--- src/rtl/clk_div_pkg.sv ---
// Shared types and default sizing for the burst clock divider.
package clk_div_pkg;

  localparam int unsigned CNT_W_DEF   = 8;
  localparam int unsigned BURST_W_DEF = 5;
  localparam int unsigned NUM_PH_DEF  = 2;

  typedef enum logic [1:0] {
    StIdle  = 2'd0,
    StRun   = 2'd1,
    StDrain = 2'd2
  } state_e;

endpackage

--- src/rtl/clk_div_burst_if.sv ---
// Control and status bundle between a burst requester and clk_div_burst.
interface clk_div_burst_if #(
  parameter int unsigned CNT_W   = clk_div_pkg::CNT_W_DEF,
  parameter int unsigned BURST_W = clk_div_pkg::BURST_W_DEF,
  parameter int unsigned NUM_PH  = clk_div_pkg::NUM_PH_DEF
);

  logic               en;
  logic               start;
  logic               stop;
  logic [CNT_W-1:0]   div_ratio;
  logic [BURST_W-1:0] num_cycles;
  logic [NUM_PH-1:0]  clk_cmp;
  logic               busy;
  logic               done;

  modport master (
    output en, start, stop, div_ratio, num_cycles,
    input  clk_cmp, busy, done
  );

  modport slave (
    input  en, start, stop, div_ratio, num_cycles,
    output clk_cmp, busy, done
  );

endinterface

--- src/rtl/clk_phase_dly.sv ---
// Registered delay line producing phase-shifted copies of the comparator clock.
module clk_phase_dly #(
  parameter int unsigned NUM_PH = clk_div_pkg::NUM_PH_DEF
) (
  input  logic              clk,
  input  logic              rst_n,
  input  logic              clr,
  input  logic              ph0,
  output logic [NUM_PH-1:0] ph
);

  if (NUM_PH > 1) begin : g_dly
    logic [NUM_PH-2:0] dly_q;

    always_ff @(posedge clk or negedge rst_n) begin
      if (!rst_n) begin
        dly_q <= '0;
      end else if (clr) begin
        dly_q <= '0;
      end else begin
        dly_q[0] <= ph0;
        for (int k = 1; k < int'(NUM_PH) - 1; k++) begin
          dly_q[k] <= dly_q[k-1];
        end
      end
    end

    assign ph = {dly_q, ph0};
  end else begin : g_none
    assign ph = ph0;
  end

endmodule

--- src/rtl/clk_div_burst.sv ---
// Burst clock generator: emits N periods of a 2H-cycle clock (or free-runs until
// stop), followed by a drain window and a one-cycle done pulse.
module clk_div_burst #(
  parameter int unsigned CNT_W   = clk_div_pkg::CNT_W_DEF,
  parameter int unsigned BURST_W = clk_div_pkg::BURST_W_DEF,
  parameter int unsigned NUM_PH  = clk_div_pkg::NUM_PH_DEF
) (
  input logic            clk,
  input logic            rst_n,
  clk_div_burst_if.slave bus
);
  import clk_div_pkg::*;

  // Drain length is up to H + NUM_PH - 1, so a few bits of headroom over CNT_W.
  localparam int unsigned DCNT_W = CNT_W + 4;

  state_e             state_q, state_d;
  logic               clk0_q, clk0_d;
  logic [CNT_W-1:0]   hcnt_q, hcnt_d;
  logic [BURST_W-1:0] bcnt_q, bcnt_d;
  logic [DCNT_W-1:0]  dcnt_q, dcnt_d;
  logic [CNT_W-1:0]   h_q, h_d;
  logic [BURST_W-1:0] n_q, n_d;
  logic               stop_pend_q, stop_pend_d;
  logic               busy_q, busy_d;
  logic               done_q, done_d;

  logic [CNT_W-1:0]   h_eff;
  logic               last_fall;

  assign h_eff = (bus.div_ratio == '0) ? CNT_W'(1) : bus.div_ratio;

  // Fixed bursts end on the Nth fall; free-run ends on the first fall after stop.
  assign last_fall = (n_q != '0) ? (bcnt_q == n_q - BURST_W'(1))
                                 : (stop_pend_q | bus.stop);

  always_comb begin
    state_d     = state_q;
    clk0_d      = clk0_q;
    hcnt_d      = hcnt_q;
    bcnt_d      = bcnt_q;
    dcnt_d      = dcnt_q;
    h_d         = h_q;
    n_d         = n_q;
    stop_pend_d = stop_pend_q;
    busy_d      = busy_q;
    done_d      = 1'b0;

    if (!bus.en) begin
      state_d     = StIdle;
      clk0_d      = 1'b0;
      hcnt_d      = '0;
      bcnt_d      = '0;
      dcnt_d      = '0;
      stop_pend_d = 1'b0;
      busy_d      = 1'b0;
    end else begin
      unique case (state_q)
        StIdle: begin
          // A start coinciding with the done pulse is dropped.
          if (bus.start && !done_q) begin
            h_d         = h_eff;
            n_d         = bus.num_cycles;
            hcnt_d      = h_eff - CNT_W'(1);
            bcnt_d      = '0;
            stop_pend_d = 1'b0;
            clk0_d      = 1'b1;
            busy_d      = 1'b1;
            state_d     = StRun;
          end
        end
        StRun: begin
          if (bus.stop && (n_q == '0)) begin
            stop_pend_d = 1'b1;
          end
          if (hcnt_q == '0) begin
            hcnt_d = h_q - CNT_W'(1);
            clk0_d = ~clk0_q;
            if (clk0_q) begin
              if (last_fall) begin
                state_d = StDrain;
                dcnt_d  = DCNT_W'(h_q) + DCNT_W'(NUM_PH) - DCNT_W'(2);
              end else if (n_q != '0) begin
                bcnt_d = bcnt_q + BURST_W'(1);
              end
            end
          end else begin
            hcnt_d = hcnt_q - CNT_W'(1);
          end
        end
        StDrain: begin
          if (dcnt_q == '0) begin
            state_d = StIdle;
            busy_d  = 1'b0;
            done_d  = 1'b1;
          end else begin
            dcnt_d = dcnt_q - DCNT_W'(1);
          end
        end
        default: begin
          state_d = StIdle;
          clk0_d  = 1'b0;
          busy_d  = 1'b0;
        end
      endcase
    end
  end

  always_ff @(posedge clk or negedge rst_n) begin
    if (!rst_n) begin
      state_q     <= StIdle;
      clk0_q      <= 1'b0;
      hcnt_q      <= '0;
      bcnt_q      <= '0;
      dcnt_q      <= '0;
      h_q         <= '0;
      n_q         <= '0;
      stop_pend_q <= 1'b0;
      busy_q      <= 1'b0;
      done_q      <= 1'b0;
    end else begin
      state_q     <= state_d;
      clk0_q      <= clk0_d;
      hcnt_q      <= hcnt_d;
      bcnt_q      <= bcnt_d;
      dcnt_q      <= dcnt_d;
      h_q         <= h_d;
      n_q         <= n_d;
      stop_pend_q <= stop_pend_d;
      busy_q      <= busy_d;
      done_q      <= done_d;
    end
  end

  clk_phase_dly #(
    .NUM_PH(NUM_PH)
  ) u_phase_dly (
    .clk  (clk),
    .rst_n(rst_n),
    .clr  (!bus.en),
    .ph0  (clk0_q),
    .ph   (bus.clk_cmp)
  );

  assign bus.busy = busy_q;
  assign bus.done = done_q;

endmodule

--- src/flat_wrapper.sv ---
// flat-port wrapper written by rule: the top's interface ports become plain ports
module clk_div_burst_flat import clk_div_pkg::*;
#(
  parameter int unsigned CNT_W   = clk_div_pkg::CNT_W_DEF,
  parameter int unsigned BURST_W = clk_div_pkg::BURST_W_DEF,
  parameter int unsigned NUM_PH  = clk_div_pkg::NUM_PH_DEF
)
  (clk, rst_n, bus_en, bus_start, bus_stop, bus_div_ratio, bus_num_cycles, bus_clk_cmp, bus_busy, bus_done);
  clk_div_burst_if #(.CNT_W(CNT_W), .BURST_W(BURST_W), .NUM_PH(NUM_PH)) bus_i ();
  input logic clk;
  input logic rst_n;
  input wire logic [$bits(bus_i.en)-1:0] bus_en;
  input wire logic [$bits(bus_i.start)-1:0] bus_start;
  input wire logic [$bits(bus_i.stop)-1:0] bus_stop;
  input wire logic [$bits(bus_i.div_ratio)-1:0] bus_div_ratio;
  input wire logic [$bits(bus_i.num_cycles)-1:0] bus_num_cycles;
  output wire logic [$bits(bus_i.clk_cmp)-1:0] bus_clk_cmp;
  output wire logic [$bits(bus_i.busy)-1:0] bus_busy;
  output wire logic [$bits(bus_i.done)-1:0] bus_done;
  assign bus_i.en = bus_en;
  assign bus_i.start = bus_start;
  assign bus_i.stop = bus_stop;
  assign bus_i.div_ratio = bus_div_ratio;
  assign bus_i.num_cycles = bus_num_cycles;
  assign bus_clk_cmp = bus_i.clk_cmp;
  assign bus_busy = bus_i.busy;
  assign bus_done = bus_i.done;
  clk_div_burst #(.CNT_W(CNT_W), .BURST_W(BURST_W), .NUM_PH(NUM_PH)) u_core (.clk(clk), .rst_n(rst_n), .bus(bus_i));
endmodule
--- config.mk ---
export PLATFORM = ihp-sg13g2
export DESIGN_NAME = clk_div_burst_flat
export DESIGN_NICKNAME = d
export VERILOG_FILES = /design/src/rtl/clk_div_pkg.sv /design/src/rtl/clk_div_burst_if.sv /design/src/rtl/clk_phase_dly.sv /design/src/rtl/clk_div_burst.sv /design/src/flat_wrapper.sv
export SDC_FILE = /design/constraint.sdc
export NUM_CORES = 1
export LEC_CHECK = 0
export BUFFER_PORTS_ARGS = -buffer_cell sg13g2_buf_2
export CAP_MARGIN = 25
export CORE_MARGIN = 20
export CORE_UTILIZATION = 55
export DETAILED_ROUTE_END_ITERATION = 6
export GPL_TIMING_DRIVEN = 0
export PLACE_DENSITY_LB_ADDON = 0.05
export SLEW_MARGIN = 20
export SYNTH_ARGS = -nofsm -noshare
export SYNTH_HDL_FRONTEND = slang
export SYNTH_HIERARCHICAL = 1
export SYNTH_SLANG_ARGS = --single-unit
--- constraint.sdc ---
create_clock -name clk -period 1.9 [get_ports clk]
set_input_delay 0.38 -clock clk [delete_from_list [all_inputs] [get_ports clk]]
set_output_delay 0.38 -clock clk [all_outputs]
set_load 0.01 [all_outputs]
==> flow_metrics.tcl, run 1 <==
set metrics [dict create \
    fin_nets 364 \
    num_rows 24 \
    dp_hpwl_mm 6.84 \
    grt_setup_unrepaired "no" \
    finalSetupViolations 0 \
    cp_slowest_stage_delay_ns 0.22 \
    synth_area_um2 4820 \
    drt-vias-per-instance 6.51 \
    min_path_type "register to register" \
    yosysTopAreaCell "dfrbpq_1" \
    start_util 0.571 \
    postSynthCellCount 296 \
    synthSimpleGateAreaFrac 0.250 \
    drive_above_1_share 0.144 \
    post_cts.repair.setup_buffers 0 \
    metal2_length_mm 4.72 \
    remaining_drc_errors 0 \
    crit_top_cell "buf_1" \
    maxSlewViolCount 0 \
    max_freq_mhz 568 \
    min-delay-start "u_core/dcnt_q[11]$_DFFE_PN0P_" \
    grt-ovfl-total 0 \
    seq_power_share 0.563 \
    synth_comb_area_leader "simple AND/OR/NAND/NOR gates" \
    clkPwrFrac 0.117 \
    p_leak_nw 220 \
    core-area_um2 8450 \
    reg2reg_from "u_core/state_q[1]$_DFFE_PN0P_" \
    max_cap_violations 0 \
    antenna_found_initial 0 \
    drtIter0Drc 141 \
    hold_viol_final 0 \
    wl_mm 8.72 \
    die_w_um 134 \
    synth-compound-area-share 0.160 \
    grt_use_total 0.0704 \
    syn-num-nets 314 \
    die_h_um 134 \
    cts_buffers 9 \
    cts_root_buf "buf_4" \
    dr.pass1.iters 4 \
    total_power_mw 3.37 \
    cp-end-kind "register" \
    hold_path_depth 2 \
    crit_family "simple AND/OR/NAND/NOR gates" \
    wire_per_inst_um 25.1 \
    power_frac_comb 0.320 \
    crit_chain "buf_16 -> buf_1 -> nand2b_2 -> buf_8 -> buf_1 -> nand2_1 -> a22oi_1 -> nand4_1 -> nand3b_1 -> xnor2_1 -> o21ai_1" \
    post_synth_xor_area_fraction 0.0301 \
    tap_cells 0 \
    diodes 0 \
    ys.flop_type "dfrbpq_1" \
    drv_fanout 0 \
    crit_required_ns 2.01 \
    switchingPower_uw 966 \
    finalCriticalPeriod_ns 1.76 \
    crit_path_max_fanout 8 \
    cts-resized-gates 0 \
    worst_skew_pair.late_latency_ns 0.24 \
    die-area_um2 17900 \
    crit_arrival_ns 1.87 \
    layout_commonest_cell "dfrbpq_1" \
    netSwitchingFraction 0.286 \
    holdPathEnd "u_core/dcnt_q[11]$_DFFE_PN0P_" \
    crit_slowest_cell "dfrbpq_1" \
    cts_tree "done" \
    reg2reg_setup_slack_ns 0.14 \
    grt_first_pass_wirelength_mm 13.9 \
    ys_ff_latch 45 \
    layout_common_cells "45 x dfrbpq_1, 35 x nor2_1, 30 x o21ai_1, 23 x buf_2, 21 x buf_1" \
    dr.max_layer_used "Metal4" \
    startpoint_type "register" \
    h-tree-depth 3 \
    synth_seq_area_share 0.457 \
    timing.rr.end "u_core/hcnt_q[7]$_DFFE_PN0P_" \
    portBuffers 21 \
    outcome "complete, no violations" \
    ys_types 39 \
    io_pins 22 \
    powerDensity_nw_per_um2 636 \
    metal4WireLength_um 192 \
    yosysWarnings 5 \
    slew_headroom 0.822 \
    synthMuxAreaShare 0.0530 \
    place.gp.congestion 0.472 \
    fin_skew_ns 0.00573 \
    grt_start_max_net_pins 9 \
    ant_nets 0 \
    grt_pass1_vias 2250 \
    ir_drop_mv 5.08 \
    cts_num_sinks 45 \
    wl_metal3_mm 3.81 \
    worstSetupPathType "register to register" \
    post-synth-top-area-fraction 0.457 \
    yosys-top-cells-area "dfrbpq_1 46%, o21ai_1 5.6%, nor2_1 5.3%, mux2_1 4.9%, a21oi_1 3.6%" \
    internal-power_mw 2.41 \
    worst_pin_slew_ns 0.447 \
    cp_num_buf_inv 4 \
    vias 2259 \
    setup_tns_ns 0 \
    synth.avg_cell_area_um2 16.3 \
    ctsHoldBuffers 0 \
    cp-startpoint "u_core/state_q[1]$_DFFE_PN0P_" \
    clk_pin_slew_worst_paths_ns 0.05 \
    cts_buffer_depth 2 \
    r2r_cells 11 \
    area_delta_synth_final_pct 9.85 \
    fin_crit_sh 0.926 \
]
==> area by class of cell <==
type	instances	area, um2
fillers	455	3150
multi-input cells	225	2380
flip-flops and latches	45	2200
repair buffers	39	328
plain buffers	10	154
clock buffers	9	131
inverters	16	87.1
clock inverters	3	16.3
==> synthesized netlist by cell type (all sizes together) (9+ instances only) <==
library cell,number
or2,9
dfrbpq,45
nand2,13
inv,16
a22oi,10
nor2,36
buf,10
nand2b,9
and2,9
nor3,11
a21oi,19
mux2,14
o21ai,30
==> cell families (layout without fill, tap and decap cells) <==
group | count (synthesis) | count (layout)
muxes | 14 | 14
buffers and inverters | 26 | 77
and+or+nand+nor | 126 | 126
xor gates and xnor gates | 10 | 10
DFF | 45 | 45
AOI/OAI and AO/OA | 75 | 75
==> tightest hold or removal path: stages (launching register included) <==
cell      delay (ns)
dfrbpq_1        0.20
inv_1           0.03
a21oi_1         0.03
==> how the worst max path moves through the flow <==
stage / endpoint / cells after the start
after floorplan: u_core/bcnt_q[4]$_DFFE_PN0P_ / 7
after global placement: u_core/h_q[2]$_DFFE_PN0P_ / 5
after detailed placement: u_core/n_q[4]$_DFFE_PN0P_ / 6
after CTS: u_core/dcnt_q[5]$_DFFE_PN0P_ / 9
after global routing: u_core/hcnt_q[7]$_DFFE_PN0P_ / 11
final: u_core/hcnt_q[7]$_DFFE_PN0P_ / 11
==> power by group through the flow <==
stage               registers [mW]  clock network [mW]  logic (mW)
floorplan                     1.85                   0       0.841
global placement              1.91                   0        1.01
detailed placement            1.92                   0        1.05
CTS                           1.90               0.407        1.06
global route                  1.93               0.438        1.19
finish                        1.90               0.395        1.08
==> registers in the layout, summed over array words and instances (netlist names) <==
register and flops:
u_core/dcnt_q 12, u_core/h_q 8, u_core/hcnt_q 8, u_core/bcnt_q 5, u_core/n_q 5, u_core/state_q 2
u_core/bus.busy 1, u_core/bus.done 1, u_core/clk0_q 1, u_core/stop_pend_q 1, u_core/u_phase_dly/g_dly.dly_q 1
==> stage by stage <==
stage	area, um2	hold WS, ns	setup WS [ns]	cells	utilization
floorplan	4820	0.256	0.520	296	-
global placement	5020	0.274	0.0839	317	0.594
detailed placement	5130	0.276	0.0294	333	0.607
CTS	5280	0.288	0.0955	345	0.625
global route	5300	0.311	0.0262	347	0.627
finish	5300	0.284	0.141	347	0.627
==> metal layers <==
| layer | global-route usage | vias to the layer above |
|---|---|---|
| Metal1 | - | 1187 |
| Metal2 | 0.182 | 1025 |
| Metal3 | 0.109 | 47 |
| Metal4 | 0 | 0 |
| Metal5 | 0 | - |
No activity file was read; power rests on OpenSTA's default activity.
==> run 2: changes to the inputs <==
--- a/config.mk
+++ b/config.mk
@@ -8,10 +8,11 @@
 export BUFFER_PORTS_ARGS = -buffer_cell sg13g2_buf_2
 export CAP_MARGIN = 25
 export CORE_MARGIN = 20
-export CORE_UTILIZATION = 55
+export CORE_UTILIZATION = 54
 export DETAILED_ROUTE_END_ITERATION = 6
 export GPL_TIMING_DRIVEN = 0
 export PLACE_DENSITY_LB_ADDON = 0.05
+export REMOVE_ABC_BUFFERS = 1
 export SLEW_MARGIN = 20
 export SYNTH_ARGS = -nofsm -noshare
 export SYNTH_HDL_FRONTEND = slang
==> constraint.sdc (replaced) <==
create_clock -name clk -period 1.4 [get_ports clk]
set_input_delay 0.28 -clock clk [delete_from_list [all_inputs] [get_ports clk]]
set_output_delay 0.28 -clock clk [all_outputs]
set_load 0.01 [all_outputs]
==> run 2 against run 1 <==
Effect of this change: the flow now finishes with violations (setup timing); first-iteration DRC count increased by 43%; critical endpoint is now u_core/hcnt_q[6]$_DFFE_PN0P_; flip-flop and latch count unchanged; global-route usage rose by 0.12 points; non-clock buffer count grew 29; clock power grew 33%; worst setup slack worse by 0.21 ns; largest cell class unchanged; hold slack got worse by 0.042 ns.
==> flow_metrics.tcl, run 2 (synthesis results as in run 1) <==
set metrics [dict create \
    vias 2428 \
    holdPathEnd "u_core/n_q[1]$_DFFE_PN0P_" \
    fill_cells 433 \
    internal-power_mw 3.41 \
    layout_commonest_cell "buf_1" \
    seq_power_share 0.539 \
    total_power_mw 4.79 \
    num_rows 24 \
    violations "setup timing" \
    drv_fanout 0 \
    grt_use_metal2 0.173 \
    reg2reg_from "u_core/state_q[1]$_DFFE_PN0P_" \
    netSwitchingFraction 0.289 \
    ant_nets 0 \
    start_util 0.565 \
    io_pins 22 \
    cp-end-kind "register" \
    top_regs "u_core/dcnt_q x12, u_core/h_q x8, u_core/hcnt_q x8" \
    area_delta_synth_final_pct 15.6 \
    wl_mm 9.09 \
    worstSetupPathType "register to register" \
    p_leak_nw 216 \
    max_freq_mhz 681 \
    multiInputGateArea_um2 2420 \
    switchingPower_mw 1.38 \
    min_path_type "input pin to register" \
    worst_skew_pair.late_latency_ns 0.23 \
    clk_pin_slew_worst_paths_ns 0.05 \
    dr.pass1.iters 4 \
    fin_hold_ws_ns 0.242 \
    final_cells 376 \
    crit_arrival_ns 1.58 \
    diodes 0 \
    cp-startpoint "u_core/state_q[1]$_DFFE_PN0P_" \
    fin_crit_sh 1.05 \
    grt_pass1_vias 2441 \
    ir_drop_mv 7.54 \
    fin_nets 393 \
    dpl-instance-area_um2 5000 \
    cts_tree "done" \
    h-tree-depth 3 \
    grt_use_metal3 0.119 \
    cts_buffer_depth 2 \
    cts_root_buf "buf_4" \
    min-delay-start "bus_num_cycles[1]" \
    clkPwrFrac 0.110 \
    final_area_um2 5580 \
    dp_hpwl_mm 6.63 \
    regArea_um2 2220 \
    die-area_um2 18100 \
    hold_path_depth 2 \
    portBuffers 21 \
    die_w_um 135 \
    maxSlewViolCount 0 \
    hold_viol_final 0 \
    metal4_usage 0 \
    antenna_found_initial 0 \
    reg2reg_setup_slack_ns -0.07 \
    powerDensity_nw_per_um2 859 \
    drt-vias-per-instance 6.46 \
    crit_path_max_fanout 7 \
    remaining_drc_errors 0 \
    drtIter0Drc 201 \
    place.gp.congestion 0.475 \
    startpoint_type "register" \
    cts_num_sinks 45 \
    grt_first_pass_wirelength_mm 14.6 \
    outcome "finished with violations" \
    layout_common_cells "45 x buf_1, 37 x dfrbpq_1, 33 x nor2_1, 30 x o21ai_1, 26 x buf_2" \
    worst_pin_slew_ns 0.260 \
    grt_setup_unrepaired "yes" \
    timing.rr.end "u_core/hcnt_q[6]$_DFFE_PN0P_" \
    finalCriticalPeriod_ns 1.47 \
    r2r_cells 11 \
    busiest_layer "Metal2" \
    regMostFlops "u_core/dcnt_q" \
    grt_start_max_net_pins 9 \
    drive_above_1_share 0.191 \
    fin_skew_ns 0.00524 \
    wire_per_inst_um 24.2 \
    max_cap_violations 0 \
    cts_buffers 9 \
    grt_use_total 0.0715 \
    slew_headroom 0.896 \
    tap_cells 0 \
    placed_cells 326 \
    largest_reg_flops 12 \
    fin_ws_ns -0.0689 \
    core-area_um2 8530 \
    setup_tns_ns -0.201 \
    grt-ovfl-total 0 \
    crit_required_ns 1.52 \
    finalSetupViolations 7 \
    power_frac_comb 0.351 \
    die_h_um 135 \
    ctsHoldBuffers 0 \
]
==> run 2: cell count changes in the layout (fill, tap and decap cells not counted), moves of 3 or more <==
cell	previous run	this run
buf_1	21	45
dfrbpq_1	45	37
dfrbpq_2	0	8
a21oi_1	19	16
a21oi_2	0	3
buf_2	23	26
==> run 2: worst max-delay path by stage <==
stage,end
floorplan,u_core/bcnt_q[4]$_DFFE_PN0P_
global placement,u_core/dcnt_q[1]$_DFFE_PN0P_
detailed placement,u_core/bcnt_q[4]$_DFFE_PN0P_
CTS,u_core/hcnt_q[7]$_DFFE_PN0P_
global route,u_core/hcnt_q[7]$_DFFE_PN0P_
finish,u_core/hcnt_q[6]$_DFFE_PN0P_
==> run 2: power by group through the flow <==
| stage | registers [mW] | logic, mW | clock network (mW) |
|---|---|---|---|
| global route | 2.62 | 1.84 | 0.600 |
| floorplan | 2.52 | 1.05 | 0 |
| detailed placement | 2.60 | 1.35 | 0 |
| CTS | 2.58 | 1.56 | 0.550 |
| global placement | 2.61 | 1.28 | 0 |
| finish | 2.58 | 1.68 | 0.526 |
==> run 2: worst max-delay path: stages (launching register included) <==
cell and delay [ns]:
dfrbpq_2 0.20, buf_8 0.07, nand2b_2 0.10, buf_8 0.09, nor4_2 0.04, buf_1 0.08, a221oi_1 0.17, nand4_1 0.22
buf_1 0.13, nor2_2 0.06, xor2_1 0.12, a21oi_1 0.08
==> run 2: cell type report <==
type,count,area share
Multi-Input combinational cell,225,0.435
Sequential cell,45,0.398
Timing Repair Buffer,78,0.126
Clock buffer,9,0.0234
Inverter,16,0.0156
Clock inverter,3,0.00293
==> run 2: per-layer routing <==
metal | up-vias | wire (um)
Metal4 | 7 | 406
Metal2 | 1124 | 4560
Metal3 | 58 | 4050
Metal5 | - | 68
Metal1 | 1239 | -
==> run 2: through the flow <==
step	util	setup slack [ns]
2_1_floorplan	-	-0.111
3_3_place_gp	0.570	-0.571
3_5_place_dp	0.586	-0.544
4_1_cts	0.635	-0.0410
5_1_grt	0.653	-0.143
6_report	0.653	-0.0689
==> run 2: repair_timing <==
item / 4_1_cts / 5_1_grt
gates resized for setup: 30 / 5
setup buffers: 20 / 20
setup endpoints to repair: 23 / 19
pin swaps: 25 / 18
gates cloned: 0 / 0
